**config.mk**
```make
export PLATFORM = ihp-sg13g2
export DESIGN_NAME = artyz7_led_fanout_debounce
export DESIGN_NICKNAME = d
export VERILOG_FILES = /design/src/rtl/artyz7_led_fanout_pkg.sv /design/src/rtl/artyz7_debounce_channel.sv /design/src/rtl/artyz7_led_fanout_debounce.sv
export SDC_FILE = /design/constraint.sdc
export NUM_CORES = 1
export LEC_CHECK = 0
export ABC_AREA = 1
export BUFFER_PORTS_ARGS = -buffer_cell sg13g2_buf_1
export CORE_ASPECT_RATIO = 1.25
export CORE_MARGIN = 22
export CORE_UTILIZATION = 65
export CTS_BUF_LIST = sg13g2_buf_4 sg13g2_buf_8
export CTS_CLUSTER_SIZE = 5
export DETAILED_ROUTE_END_ITERATION = 16
export PLACE_DENSITY = 0.89
export SLEW_MARGIN = 25
export SYNTH_ARGS = -nofsm -noshare
export SYNTH_HDL_FRONTEND = slang
export SYNTH_HIERARCHICAL = 1
export SYNTH_SLANG_ARGS = --single-unit
export TNS_END_PERCENT = 10
```
**constraint.sdc**
```tcl
create_clock -name ext_clk -period 3.98 [get_ports ext_clk]
set_clock_uncertainty 0.15 [all_clocks]
set_input_delay 0 -clock ext_clk [delete_from_list [all_inputs] [get_ports ext_clk]]
set_output_delay 0 -clock ext_clk [all_outputs]
set_load 0.02 [all_outputs]
```
**src/rtl/artyz7_led_fanout_pkg.sv**
```systemverilog
// Shared constants, offset type and modulo index helper for the Arty Z7 LED fan-out block.
// The optional edge-pulse path is controlled by ARTYZ7_LED_FANOUT_EDGE_PULSE_EN.
package artyz7_led_fanout_pkg;

    localparam int NUM_LEDS                = 4;
    localparam int NUM_DUMMY_OUTPUT        = 23;
    localparam int DEFAULT_SYNC_STAGES     = 2;
    localparam int DEFAULT_DEBOUNCE_CYCLES = 1000;
    localparam int DEFAULT_ROTATE_PERIOD   = 50000000;
    localparam int DEFAULT_OFFSET_W        = (NUM_LEDS > 1) ? $clog2(NUM_LEDS) : 1;

    typedef logic [DEFAULT_OFFSET_W-1:0] offset_t;

    // Channel feeding output bit bit_idx when the mapping is rotated by off.
    function automatic int unsigned fanout_index(input int unsigned bit_idx,
                                                 input int unsigned off,
                                                 input int unsigned num_ch);
        return (bit_idx + off) % num_ch;
    endfunction

endpackage

```
**src/rtl/artyz7_debounce_channel.sv**
```systemverilog
// One input channel: multi-flop synchroniser followed by a mismatch-counting debouncer.
// The rise output is only generated when ARTYZ7_LED_FANOUT_EDGE_PULSE_EN is defined.
module artyz7_debounce_channel
    import artyz7_led_fanout_pkg::*;
#(
    parameter int SYNC_STAGES     = DEFAULT_SYNC_STAGES,
    parameter int DEBOUNCE_CYCLES = DEFAULT_DEBOUNCE_CYCLES
) (
    input  logic clk,
    input  logic reset,
    input  logic din,
    output logic stable,
    output logic rise
);

    localparam int CNT_W = $clog2(DEBOUNCE_CYCLES + 1);
    localparam logic [CNT_W-1:0] CNT_LAST = CNT_W'(DEBOUNCE_CYCLES - 1);

    logic [SYNC_STAGES-1:0] sync_q, sync_d;
    logic [CNT_W-1:0]       cnt_q, cnt_d;
    logic                   stable_q, stable_d;
    logic                   sync_bit;

    // A new level is accepted only after DEBOUNCE_CYCLES consecutive mismatching samples.
    always_comb begin
        sync_d   = {sync_q[SYNC_STAGES-2:0], din};
        sync_bit = sync_q[SYNC_STAGES-1];
        cnt_d    = cnt_q;
        stable_d = stable_q;
        if (sync_bit == stable_q) begin
            cnt_d = '0;
        end else if (cnt_q == CNT_LAST) begin
            stable_d = sync_bit;
            cnt_d    = '0;
        end else begin
            cnt_d = cnt_q + CNT_W'(1);
        end
    end

    always_ff @(posedge clk) begin
        if (reset) begin
            sync_q   <= '0;
            cnt_q    <= '0;
            stable_q <= 1'b0;
        end else begin
            sync_q   <= sync_d;
            cnt_q    <= cnt_d;
            stable_q <= stable_d;
        end
    end

    assign stable = stable_q;

`ifdef ARTYZ7_LED_FANOUT_EDGE_PULSE_EN
    logic prev_q, prev_d;

    always_comb begin
        prev_d = stable_q;
    end

    always_ff @(posedge clk) begin
        if (reset) begin
            prev_q <= 1'b0;
        end else begin
            prev_q <= prev_d;
        end
    end

    assign rise = stable_q & ~prev_q;
`else
    assign rise = 1'b0;
`endif

endmodule

```
**src/rtl/artyz7_led_fanout_debounce.sv**
```systemverilog
// Debounced LED inputs fanned out to NUM_OUTPUTS pins through a periodically rotating mapping.
// Define ARTYZ7_LED_FANOUT_EDGE_PULSE_EN to enable the edge_pulse outputs (tied low otherwise).
module artyz7_led_fanout_debounce
    import artyz7_led_fanout_pkg::*;
#(
    parameter int NUM_INPUTS      = NUM_LEDS,
    parameter int NUM_OUTPUTS     = NUM_DUMMY_OUTPUT,
    parameter int SYNC_STAGES     = DEFAULT_SYNC_STAGES,
    parameter int DEBOUNCE_CYCLES = DEFAULT_DEBOUNCE_CYCLES,
    parameter int ROTATE_PERIOD   = DEFAULT_ROTATE_PERIOD,
    localparam int OFF_W          = (NUM_INPUTS > 1) ? $clog2(NUM_INPUTS) : 1
) (
    input  logic                   ext_clk,
    input  logic                   reset,
    input  logic [NUM_INPUTS-1:0]  led,
    input  logic                   rotate_enable,
    output logic [NUM_INPUTS-1:0]  stable_led,
    output logic [NUM_INPUTS-1:0]  edge_pulse,
    output logic [NUM_OUTPUTS-1:0] dummy_output,
    output logic [OFF_W-1:0]       offset
);

    localparam int RC_W  = (ROTATE_PERIOD > 1) ? $clog2(ROTATE_PERIOD) : 1;
    localparam int IDX_W = $clog2(NUM_OUTPUTS + NUM_INPUTS) + 1;
    localparam logic [RC_W-1:0]  RC_LAST  = RC_W'(ROTATE_PERIOD - 1);
    localparam logic [OFF_W-1:0] OFF_LAST = OFF_W'(NUM_INPUTS - 1);

    logic [NUM_INPUTS-1:0]  stable, rise;
    logic [RC_W-1:0]        rot_cnt_q, rot_cnt_d;
    logic [OFF_W-1:0]       offset_q, offset_d;
    logic [NUM_OUTPUTS-1:0] dummy_q, dummy_d;
    logic [IDX_W-1:0]       sel;

    for (genvar k = 0; k < NUM_INPUTS; k++) begin : g_ch
        artyz7_debounce_channel #(
            .SYNC_STAGES     (SYNC_STAGES),
            .DEBOUNCE_CYCLES (DEBOUNCE_CYCLES)
        ) u_ch (
            .clk    (ext_clk),
            .reset  (reset),
            .din    (led[k]),
            .stable (stable[k]),
            .rise   (rise[k])
        );
    end

    // Disabling rotation pauses both the period counter and the offset.
    always_comb begin
        rot_cnt_d = rot_cnt_q;
        offset_d  = offset_q;
        if (rotate_enable) begin
            if (rot_cnt_q == RC_LAST) begin
                rot_cnt_d = '0;
                offset_d  = (offset_q == OFF_LAST) ? '0 : offset_q + OFF_W'(1);
            end else begin
                rot_cnt_d = rot_cnt_q + RC_W'(1);
            end
        end
    end

    always_comb begin
        dummy_d = '0;
        sel     = '0;
        for (int i = 0; i < NUM_OUTPUTS; i++) begin
            sel = IDX_W'(fanout_index(i, 32'(offset_q), NUM_INPUTS));
            for (int k = 0; k < NUM_INPUTS; k++) begin
                if (sel == IDX_W'(k)) begin
                    dummy_d[i] = stable[k];
                end
            end
        end
    end

    always_ff @(posedge ext_clk) begin
        if (reset) begin
            rot_cnt_q <= '0;
            offset_q  <= '0;
            dummy_q   <= '0;
        end else begin
            rot_cnt_q <= rot_cnt_d;
            offset_q  <= offset_d;
            dummy_q   <= dummy_d;
        end
    end

    assign stable_led   = stable;
    assign edge_pulse   = rise;
    assign dummy_output = dummy_q;
    assign offset       = offset_q;

endmodule

```
# == After elaboration in Yosys (flattened, before gate mapping) ==
# Index checks and enable logic that the tools add are counted.
# totals
register_bits,103
inputBits,7
out_inout_bits,33
word_cells,251
# classes
addsub,28
eq_ne,78
mux,94
bitwise_logic,4
reduce_logical,32
# op_table
operator,n
6-bit logical NOT,23
"2-bit == test, second input constant",46
1-bit 2-to-1 mux,92
"2-bit by 1-bit == test with 1-bit output, second input constant",23
"10-bit by 1-bit adder with 10-bit output, second input constant",4
"10-bit == test, second input constant",4
"26-bit by 1-bit adder with 26-bit output, second input constant",1
"26-bit == test, second input constant",1
26-bit 2-to-1 mux,1
"1-bit by 2-bit adder with 2-bit output, first input constant",11
"2-bit adder, first input constant",11
3-bit OR reduction,4
2-bit AND reduction,5
1-bit == test,4
1-bit inverter,4
"2-bit by 1-bit adder with 2-bit output, second input constant",1
2-bit 2-to-1 mux,1

# == Logic depth before layout (Yosys ltp) ==
# Gate-level depths: netlist (run 1).
# depth
ltp_word,6
ltp_mapped,14
mapped_depth_nobuf,14

# == Hierarchy ==
# The synthesis (run 1) kept the hierarchy.
# by_module_without_submodules
mod,n_inst,cells_each,area_per_inst_um2,seq_area_each_um2
artyz7_debounce_channel,4,62,1077.8,636.9
artyz7_led_fanout_debounce,1,223,3169.5,1567.6

# == Worst setup path before layout (run 1) ==
# No wires, ideal clock.
# synth_timing
path_kind,reg-to-reg
start,register rot_cnt_q[0]
end,register rot_cnt_q[25]
setup_ns,0.120
t_arrival_ns,0.985
required_ns,3.710
setup_slack_ns,2.725
stages_incl_launch_ff,10
path_buffers,0
synth_period_minus_slack_ns,1.255
path_cell_list,dfrbpq_1 > nand2_2 > nor2b_2 > nand2_2 > nor2_2 > nand4_1 > nor3_2 > nand3_1 > nand2_1 > nor2b_2
# synth_via
elab_chain_len,2
word_cells_on_any_way,3
classes_between,1 x add/sub; 1 x eq/ne; 1 x mux
# synth_lines
element,line,source
"start, declared",artyz7_led_fanout_debounce.sv:29,"logic [RC_W-1:0] rot_cnt_q, rot_cnt_d;"
"start signal, assigned",artyz7_led_fanout_debounce.sv:80,rot_cnt_q <= rot_cnt_d;
26-bit by 1-bit adder with 26-bit output or 26-bit == test (tied branches),"artyz7_led_fanout_debounce.sv:56, artyz7_led_fanout_debounce.sv:52",
26-bit 2-to-1 mux *,artyz7_led_fanout_debounce.sv:52,if (rot_cnt_q == RC_LAST) begin
# Mark *: on every way between the ends. The rest lies on a longest branch, timed or not.
# A chain may end at the register's enable or synchronous reset.

# == Worst setup path after layout (run 1) ==
# layout_timing
start,register rot_cnt_q[0]
end,register rot_cnt_q[14]
# The elaborated chain is that of the path after synthesis.

==> results of run 1 <==
-- worst max-delay path by stage --
stage          slack [ps]  cells after the start             to          from
2_1_floorplan        2730                      9  rot_cnt_q[25]  rot_cnt_q[0]
5_1_grt              2390                     14  rot_cnt_q[14]  rot_cnt_q[0]
6_report             2510                     14  rot_cnt_q[14]  rot_cnt_q[0]
3_5_place_dp         2540                     14  rot_cnt_q[14]  rot_cnt_q[0]
4_1_cts              2510                     14  rot_cnt_q[14]  rot_cnt_q[0]
3_3_place_gp         2590                     12  rot_cnt_q[15]  rot_cnt_q[0]
-- flip-flops by register name, indices dropped and copies added (netlist names) --
register	count
dummy_output	4
g_ch.u_ch/sync_q	8
g_ch.u_ch/cnt_q	40
offset	2
g_ch.u_ch/stable	4
rot_cnt_q	26
-- stage by stage --
step | instances | setup slack [ps]
2_1_floorplan | 550 | 2730
3_3_place_gp | 565 | 2590
3_5_place_dp | 565 | 2540
4_1_cts | 600 | 2510
5_1_grt | 600 | 2390
6_report | 600 | 2510
-- placed cells by master (no fill, tap or decap) --
master         Yosys  final
nand3_1           15     15
buf_1             25     41
dfrbpq_1          84     84
and2_1             2      2
tiehi              5     84
and3_1             1      1
nor4_1             2      2
nand2_1           37     37
nor2_1            53     53
buf_4              1      1
dlygate4sd3_1      0      6
buf_8              0     16
a22oi_1            8      8
nand4_1            8      8
a221oi_1           1      1
nand2b_1           3      3
o21ai_1           11     11
tielo              4      4
nor2b_1           26     26
xnor2_1            9      9
inv_1             51     63
nor2b_2           14     14
nor2_2             5      5
nor3_2             6      6
nor3_1            41     41
inv_2              8      8
xor2_1             4      4
nand2_2           14     14
a21oi_1           27     27
nand2b_2           6      6
-- tightest hold or removal path, cell delays in order --
cell	delay, ps
dlygate4sd3_1	350
buf_1	60
nor2b_1	60
-- kinds of logic after synthesis --
kind of cell,after synthesis,share of synthesized area
AO/OA/AOI/OAI,47,0.0596
AND/OR/NAND/NOR,233,0.285
flip-flops,84,0.550
XOR/XNOR,13,0.0252
other,9,0.00873
buffers and inverters,85,0.0711
-- final cells by class --
cell class              instances  share of cell area
tie cells                      88              0.0733
clock inverters                12             0.00750
clock buffers                  17              0.0450
flip-flops and latches         84               0.472
inverters                      59              0.0385
repair buffers                 47              0.0454
multi-input cells             293               0.318
-- report_power, final --
group          internal [uW]  switching [uW]  total, uW
Combinational           10.1            22.8       33.0
Sequential              1150            2.63       1150
Clock                    312             215        527
Total                   1470             240       1710
-- metal layers --
| metal | vias up | track usage |
|---|---|---|
| Metal1 | 1721 | - |
| Metal2 | 1331 | 0.211 |
| Metal3 | 69 | 0.0907 |
| Metal5 | - | 0 |
| Metal4 | 0 | 0.000834 |
==> flow_summary.toml, run 1 <==
[status]
outcome = "finished with violations"
violations = "fanout limit"

[die]
die_height_um = 164
tapCellCount = 0
fp.dieW_um = 140
io_pins = 40
placementRows = 31
initial_core_util = 0.668
coreArea_sq_um = 11200
die-area_sq_um = 22900

[grt]
grtUsageTotal = 0.0715
antenna_found_initial = 0
grt_pass1_vias = 3082
grt_overflow = 0
grt_first_pass_wirelength_um = 18400
grt_max_degree = 17

[route]
dr.first_iter.drc_count = 153
dr.pass1.iters = 4
vias = 3121
wl_metal4_um = 373
ant_nets = 0
drt-total-wl_um = 11200
routed_via_density = 5.20
drc = 0
dr.max_layer_used = "Metal4"
wire_per_inst_um = 18.7
route.metal3.wl_um = 4150
drt-metal2-wl_um = 6700

[place]
place_area_sq_um = 8160
place_hpwl_um = 8830
place.gp.congestion = 0.534
portBuffers = 35

[flow_run]
cap_violations = 0

[synth]
syn-instance-count = 471
synth.largest_area_cell = "dfrbpq_1"
syn_area_sq_um = 7480
yosysSeqAreaShare = 0.550
netlist_top_cells_count = "dfrbpq_1, nor2_1, inv_1, nor3_1, nand2_1"
yosys_most_used_dff = "dfrbpq_1"
synth.distinct_cells = 28
synth_top_area_frac = 0.550
synthMostInstantiatedCell = "dfrbpq_1"
synth.avg_cell_area_sq_um = 15.9
yosysWarningCount = 7
synth_area_leaders = "dfrbpq_1, nor2_1, nor3_1"
ys_ff_latch = 84

[clock_tree]
cts-root-buf = "buf_4"
cts-hold-fix-buffers = 6
cts_setup_buffers = 0
clk_path_buf_depth = 2
clk_latency_ps = 340
cts_buffers = 17
clock_sinks = 84
path_clk_slew_ps = 40
cts-htree-levels = 4
cts_tree = "done"
post_cts_resized = 0

[critical_path]
ff2ff_setup_slack_ps = 2510
ff2ff_path_depth = 14
r2r_start = "rot_cnt_q[0]"
critical_path_class = "reg2reg"
start_kind = "register"
path_common_cell = "nor2_2"
cp_max_fo = 4
crit_buf_inv = 3
cp.required_ps = 4050
slowest_delay_ps = 210
slowest_stage = "dfrbpq_1"
r2r_end = "rot_cnt_q[14]"
cp_cell_sequence = "nand2_2 -> nor2b_2 -> nand2_2 -> nor2_2 -> inv_2 -> nor2_2 -> inv_2 -> nor2_2 -> nand2_2 -> nor2b_2 -> inv_2 -> nor2b_2 -> nor2_1 -> nor2_2"
endpoint_kind = "register"
worst_ep_arrival_time_ps = 1540
crit_family = "simple AND/OR/NAND/NOR gates"

[worst_hold_path]
hp-start = "led[0]"
hold_path_end = "g_ch[0].u_ch/sync_q[0]"
worstHoldPathCells = 3
hold_class = "in2reg"

[sta]
setup_violations = 0
drv_fanout = 1
hold_viol = 0
fin_crit_ps = 1470
tightest_slew_ps = 219
fmax_mhz = 681
hold_ws_ps = 33.3
grt_setup_unrepaired = "false"
timing.slew.headroom = 0.913
finalSetupTns_ps = 0
slew_viol_final = 0
min_period_over_period = 0.369

[power_and_ir_drop]
leakage_uw = 0.197
finalPower_uw = 1710
irDropWorstVdd_uv = 1630
p_per_area_nw_per_um2 = 196

[layout]
drive_above_1_share = 0.117
fin_nets = 597
multi_input_area_sq_um = 2770
n_antenna_cell = 0
syn_to_final_growth_pct = 16.4
stdcell_area_sq_um = 8710
nFillCells = 472
utilization = 0.778
seq_area_sq_um = 4120
Power figures use the tool's default switching activity.
==> inputs of run 2 (changes only) <==
--- a/config.mk
+++ b/config.mk
@@ -5,15 +5,15 @@
 export SDC_FILE = /design/constraint.sdc
 export NUM_CORES = 1
 export LEC_CHECK = 0
-export ABC_AREA = 1
+export ABC_AREA = 0
 export BUFFER_PORTS_ARGS = -buffer_cell sg13g2_buf_1
 export CORE_ASPECT_RATIO = 1.25
 export CORE_MARGIN = 22
-export CORE_UTILIZATION = 65
+export CORE_UTILIZATION = 55
 export CTS_BUF_LIST = sg13g2_buf_4 sg13g2_buf_8
 export CTS_CLUSTER_SIZE = 5
 export DETAILED_ROUTE_END_ITERATION = 16
-export PLACE_DENSITY = 0.89
+export PLACE_DENSITY = 0.8
 export SLEW_MARGIN = 25
 export SYNTH_ARGS = -nofsm -noshare
 export SYNTH_HDL_FRONTEND = slang
==> constraint.sdc (replaced) <==
create_clock -name ext_clk -period 1.24 [get_ports ext_clk]
set_clock_uncertainty 0.15 [all_clocks]
set_input_delay 0 -clock ext_clk [delete_from_list [all_inputs] [get_ports ext_clk]]
set_output_delay 0 -clock ext_clk [all_outputs]
set_load 0.02 [all_outputs]
==> run 2 against run 1 <==
Net effect: critical path type unchanged; cell count increased by 8.8%; final area increased by 10%; fmax increased by 12%; area after synthesis increased by 6.1%; hold slack improved by 19 ps; core utilization decreased by 9.9 points; synthesized cell count increased by 0.21%; first-iteration DRC count increased by 43%; largest power group unchanged; the flow finishes with violations (fanout limit, setup timing); highest routed layer unchanged; combinational power increased to 3.4 times the previous value.
==> flow_summary.toml, run 2 <==
[layout]
n_antenna_cell = 0
reg_top3 = "g_ch.u_ch/cnt_q: 40 flops, rot_cnt_q: 26 flops, g_ch.u_ch/sync_q: 8 flops"
top_register = "g_ch.u_ch/cnt_q"
layout_common_cells = "buf_1, tiehi, dfrbpq_1"
syn_to_final_growth_pct = 21.3
final_common_cell = "buf_1"
stdcell_area_sq_um = 9630
fin_nets = 647
largest_reg_flops = 40
drive_above_1_share = 0.0735

[clock_tree]
clk_latency_ps = 340
clock_sinks = 84
clk_path_buf_depth = 2
cts_buffers = 17
cts_tree = "done"
path_clk_slew_ps = 30
cts-htree-levels = 4
cts-root-buf = "buf_4"

[place]
place_hpwl_um = 9350
place_area_sq_um = 8880
place_ws_ps = -62.0
place.gp.congestion = 0.563
portBuffers = 35

[route]
drt-total-wl_um = 12400
drc = 0
routed_via_density = 5.51
dr.pass1.iters = 4
ant_nets = 0
dr.first_iter.drc_count = 219
wire_per_inst_um = 18.9
vias = 3601

[sta]
setup_violations = 11
drv_fanout = 1
fmax_mhz = 764
setup_slack_ps = -68.3
hold_viol = 0
tightest_slew_ps = 222
hold_ws_ps = 52.1
fin_crit_ps = 1310
min_period_over_period = 1.06
timing.slew.headroom = 0.911
slew_viol_final = 0
grt_setup_unrepaired = "true"

[die]
coreArea_sq_um = 14200
die_height_um = 178
initial_core_util = 0.561
tapCellCount = 0
placementRows = 35
fp.dieW_um = 151
io_pins = 40
die-area_sq_um = 27000

[synth]
synth_top_area_frac = 0.518
synth_mux_area_frac = 0.0137
ys_ff_latch = 84
synth.distinct_cells = 33
synth-compound-area-share = 0.0624
synth_area_leaders = "dfrbpq_1, nor2_1, xor2_1"
synth_comb_area_leader = "simple AND/OR/NAND/NOR gates"
synth-simple-area-share = 0.272
synth.avg_cell_area_sq_um = 16.8
yosys_most_used_dff = "dfrbpq_1"
synth.largest_area_cell = "dfrbpq_1"
yosysWarningCount = 7
yosysSeqAreaShare = 0.518
synthXorXnorAreaFrac = 0.0859
netlist_top_cells_count = "dfrbpq_1, nor2_1, buf_1, nand2_1"
syn_area_sq_um = 7940
syn-instance-count = 472
synthMostInstantiatedCell = "dfrbpq_1"

[status]
outcome = "finished with violations"
violations = "fanout limit, setup timing"

[grt]
grt_overflow = 0
antenna_found_initial = 0
grt_pass1_vias = 3480
grtUsageTotal = 0.0645
grt_first_pass_wirelength_um = 20400
grt_max_degree = 17

[critical_path]
r2r_start = "rot_cnt_q[14]"
start_kind = "register"
cp_max_fo = 6
critical_path_class = "reg2reg"
crit_path_end = "rot_cnt_q[22]"
ff2ff_path_depth = 5
endpoint_kind = "register"
worst_ep_arrival_time_ps = 1370
cp-startpoint = "rot_cnt_q[14]"
ff2ff_setup_slack_ps = -70
cp.required_ps = 1300
r2r_end = "rot_cnt_q[22]"

[power_and_ir_drop]
leakage_uw = 0.333
irDropWorstVdd_uv = 7770
p_per_area_nw_per_um2 = 573

[worst_hold_path]
hold_class = "in2reg"

[flow_run]
cap_violations = 0
run 2: changes by cell type in the layout (fill, tap and decap cells not counted), moves of 9 or more:
cell	before	now
xnor2_1	9	19
nor3_1	41	13
nand4_1	8	20
xor2_1	4	28
nand2_2	14	1
nor2_1	53	65
buf_1	41	87
nor2b_2	14	1
inv_1	63	25
and4_1	0	9
run 2: report_power, final:
group | switching, uW | internal, uW
clock network | 701 | 1010
logic | 70.5 | 42.3
registers | 7.41 | 3690
run 2: cell type report:
cell class | count | area, sq um
Tie cell | 88 | 639
Multi-Input combinational cell | 335 | 3480
Inverter | 10 | 54.4
Clock inverter | 15 | 81.6
Timing Repair Buffer | 104 | 851
Fill cell | 658 | 4540
Clock buffer | 17 | 392
Sequential cell | 84 | 4120
run 2: stage by stage:
step                      power (uW)  utilization  instances  setup TNS [ps]
final                           5520        0.680        653            -352
after global routing            5680        0.680        653           -1630
after CTS                       5560        0.674        648            -157
after floorplan                 3800            -        551           -9.56
after global placement          3820        0.627        603               0
after detailed placement        3820        0.627        603            -463
run 2: routing by layer:
layer   vias up  wire length (um)  track usage
Metal5        -                 0            0
Metal4        0               468      0.00244
Metal3       98              4740       0.0869
Metal2     1570              7160        0.183
Metal1     1933                 -            -
run 2: worst min-delay path by stage:
stage,endpoint,startpoint,slack (ps),depth (start not counted)
after CTS,g_ch[0].u_ch/sync_q[0],led[0],50,3
after global placement,g_ch[2].u_ch/sync_q[0],led[2],-2,2
after global routing,g_ch[0].u_ch/sync_q[0],led[0],40,3
after detailed placement,g_ch[2].u_ch/sync_q[0],led[2],-2,2
final,g_ch[0].u_ch/sync_q[0],led[0],50,3
after floorplan,g_ch[0].u_ch/stable,reset,-100,1
run 2: cell families after synthesis:
| logic type | count (synthesis) |
|---|---|
| simple gates | 232 |
| flops | 84 |
| compound gates | 50 |
| xor+xnor | 47 |
| buf+inv | 44 |
| other cells | 9 |
| mux | 6 |
run 2: timing repair:
item / 4_1_cts / 5_1_grt
setup buffers: 4 / 5
pin swaps: 5 / 11
hold buffers: 9 / 0
resized for setup: 5 / 11
setup endpoints to repair: 14 / 22
endpoints found under the hold margin: 22 / 0
run 2: critical path, stage by stage (launching register included):
cell and delay (ps):
dfrbpq_1 180, nand4_1 210, or3_2 280, or3_1 180, xor2_1 100, nor2_1 70
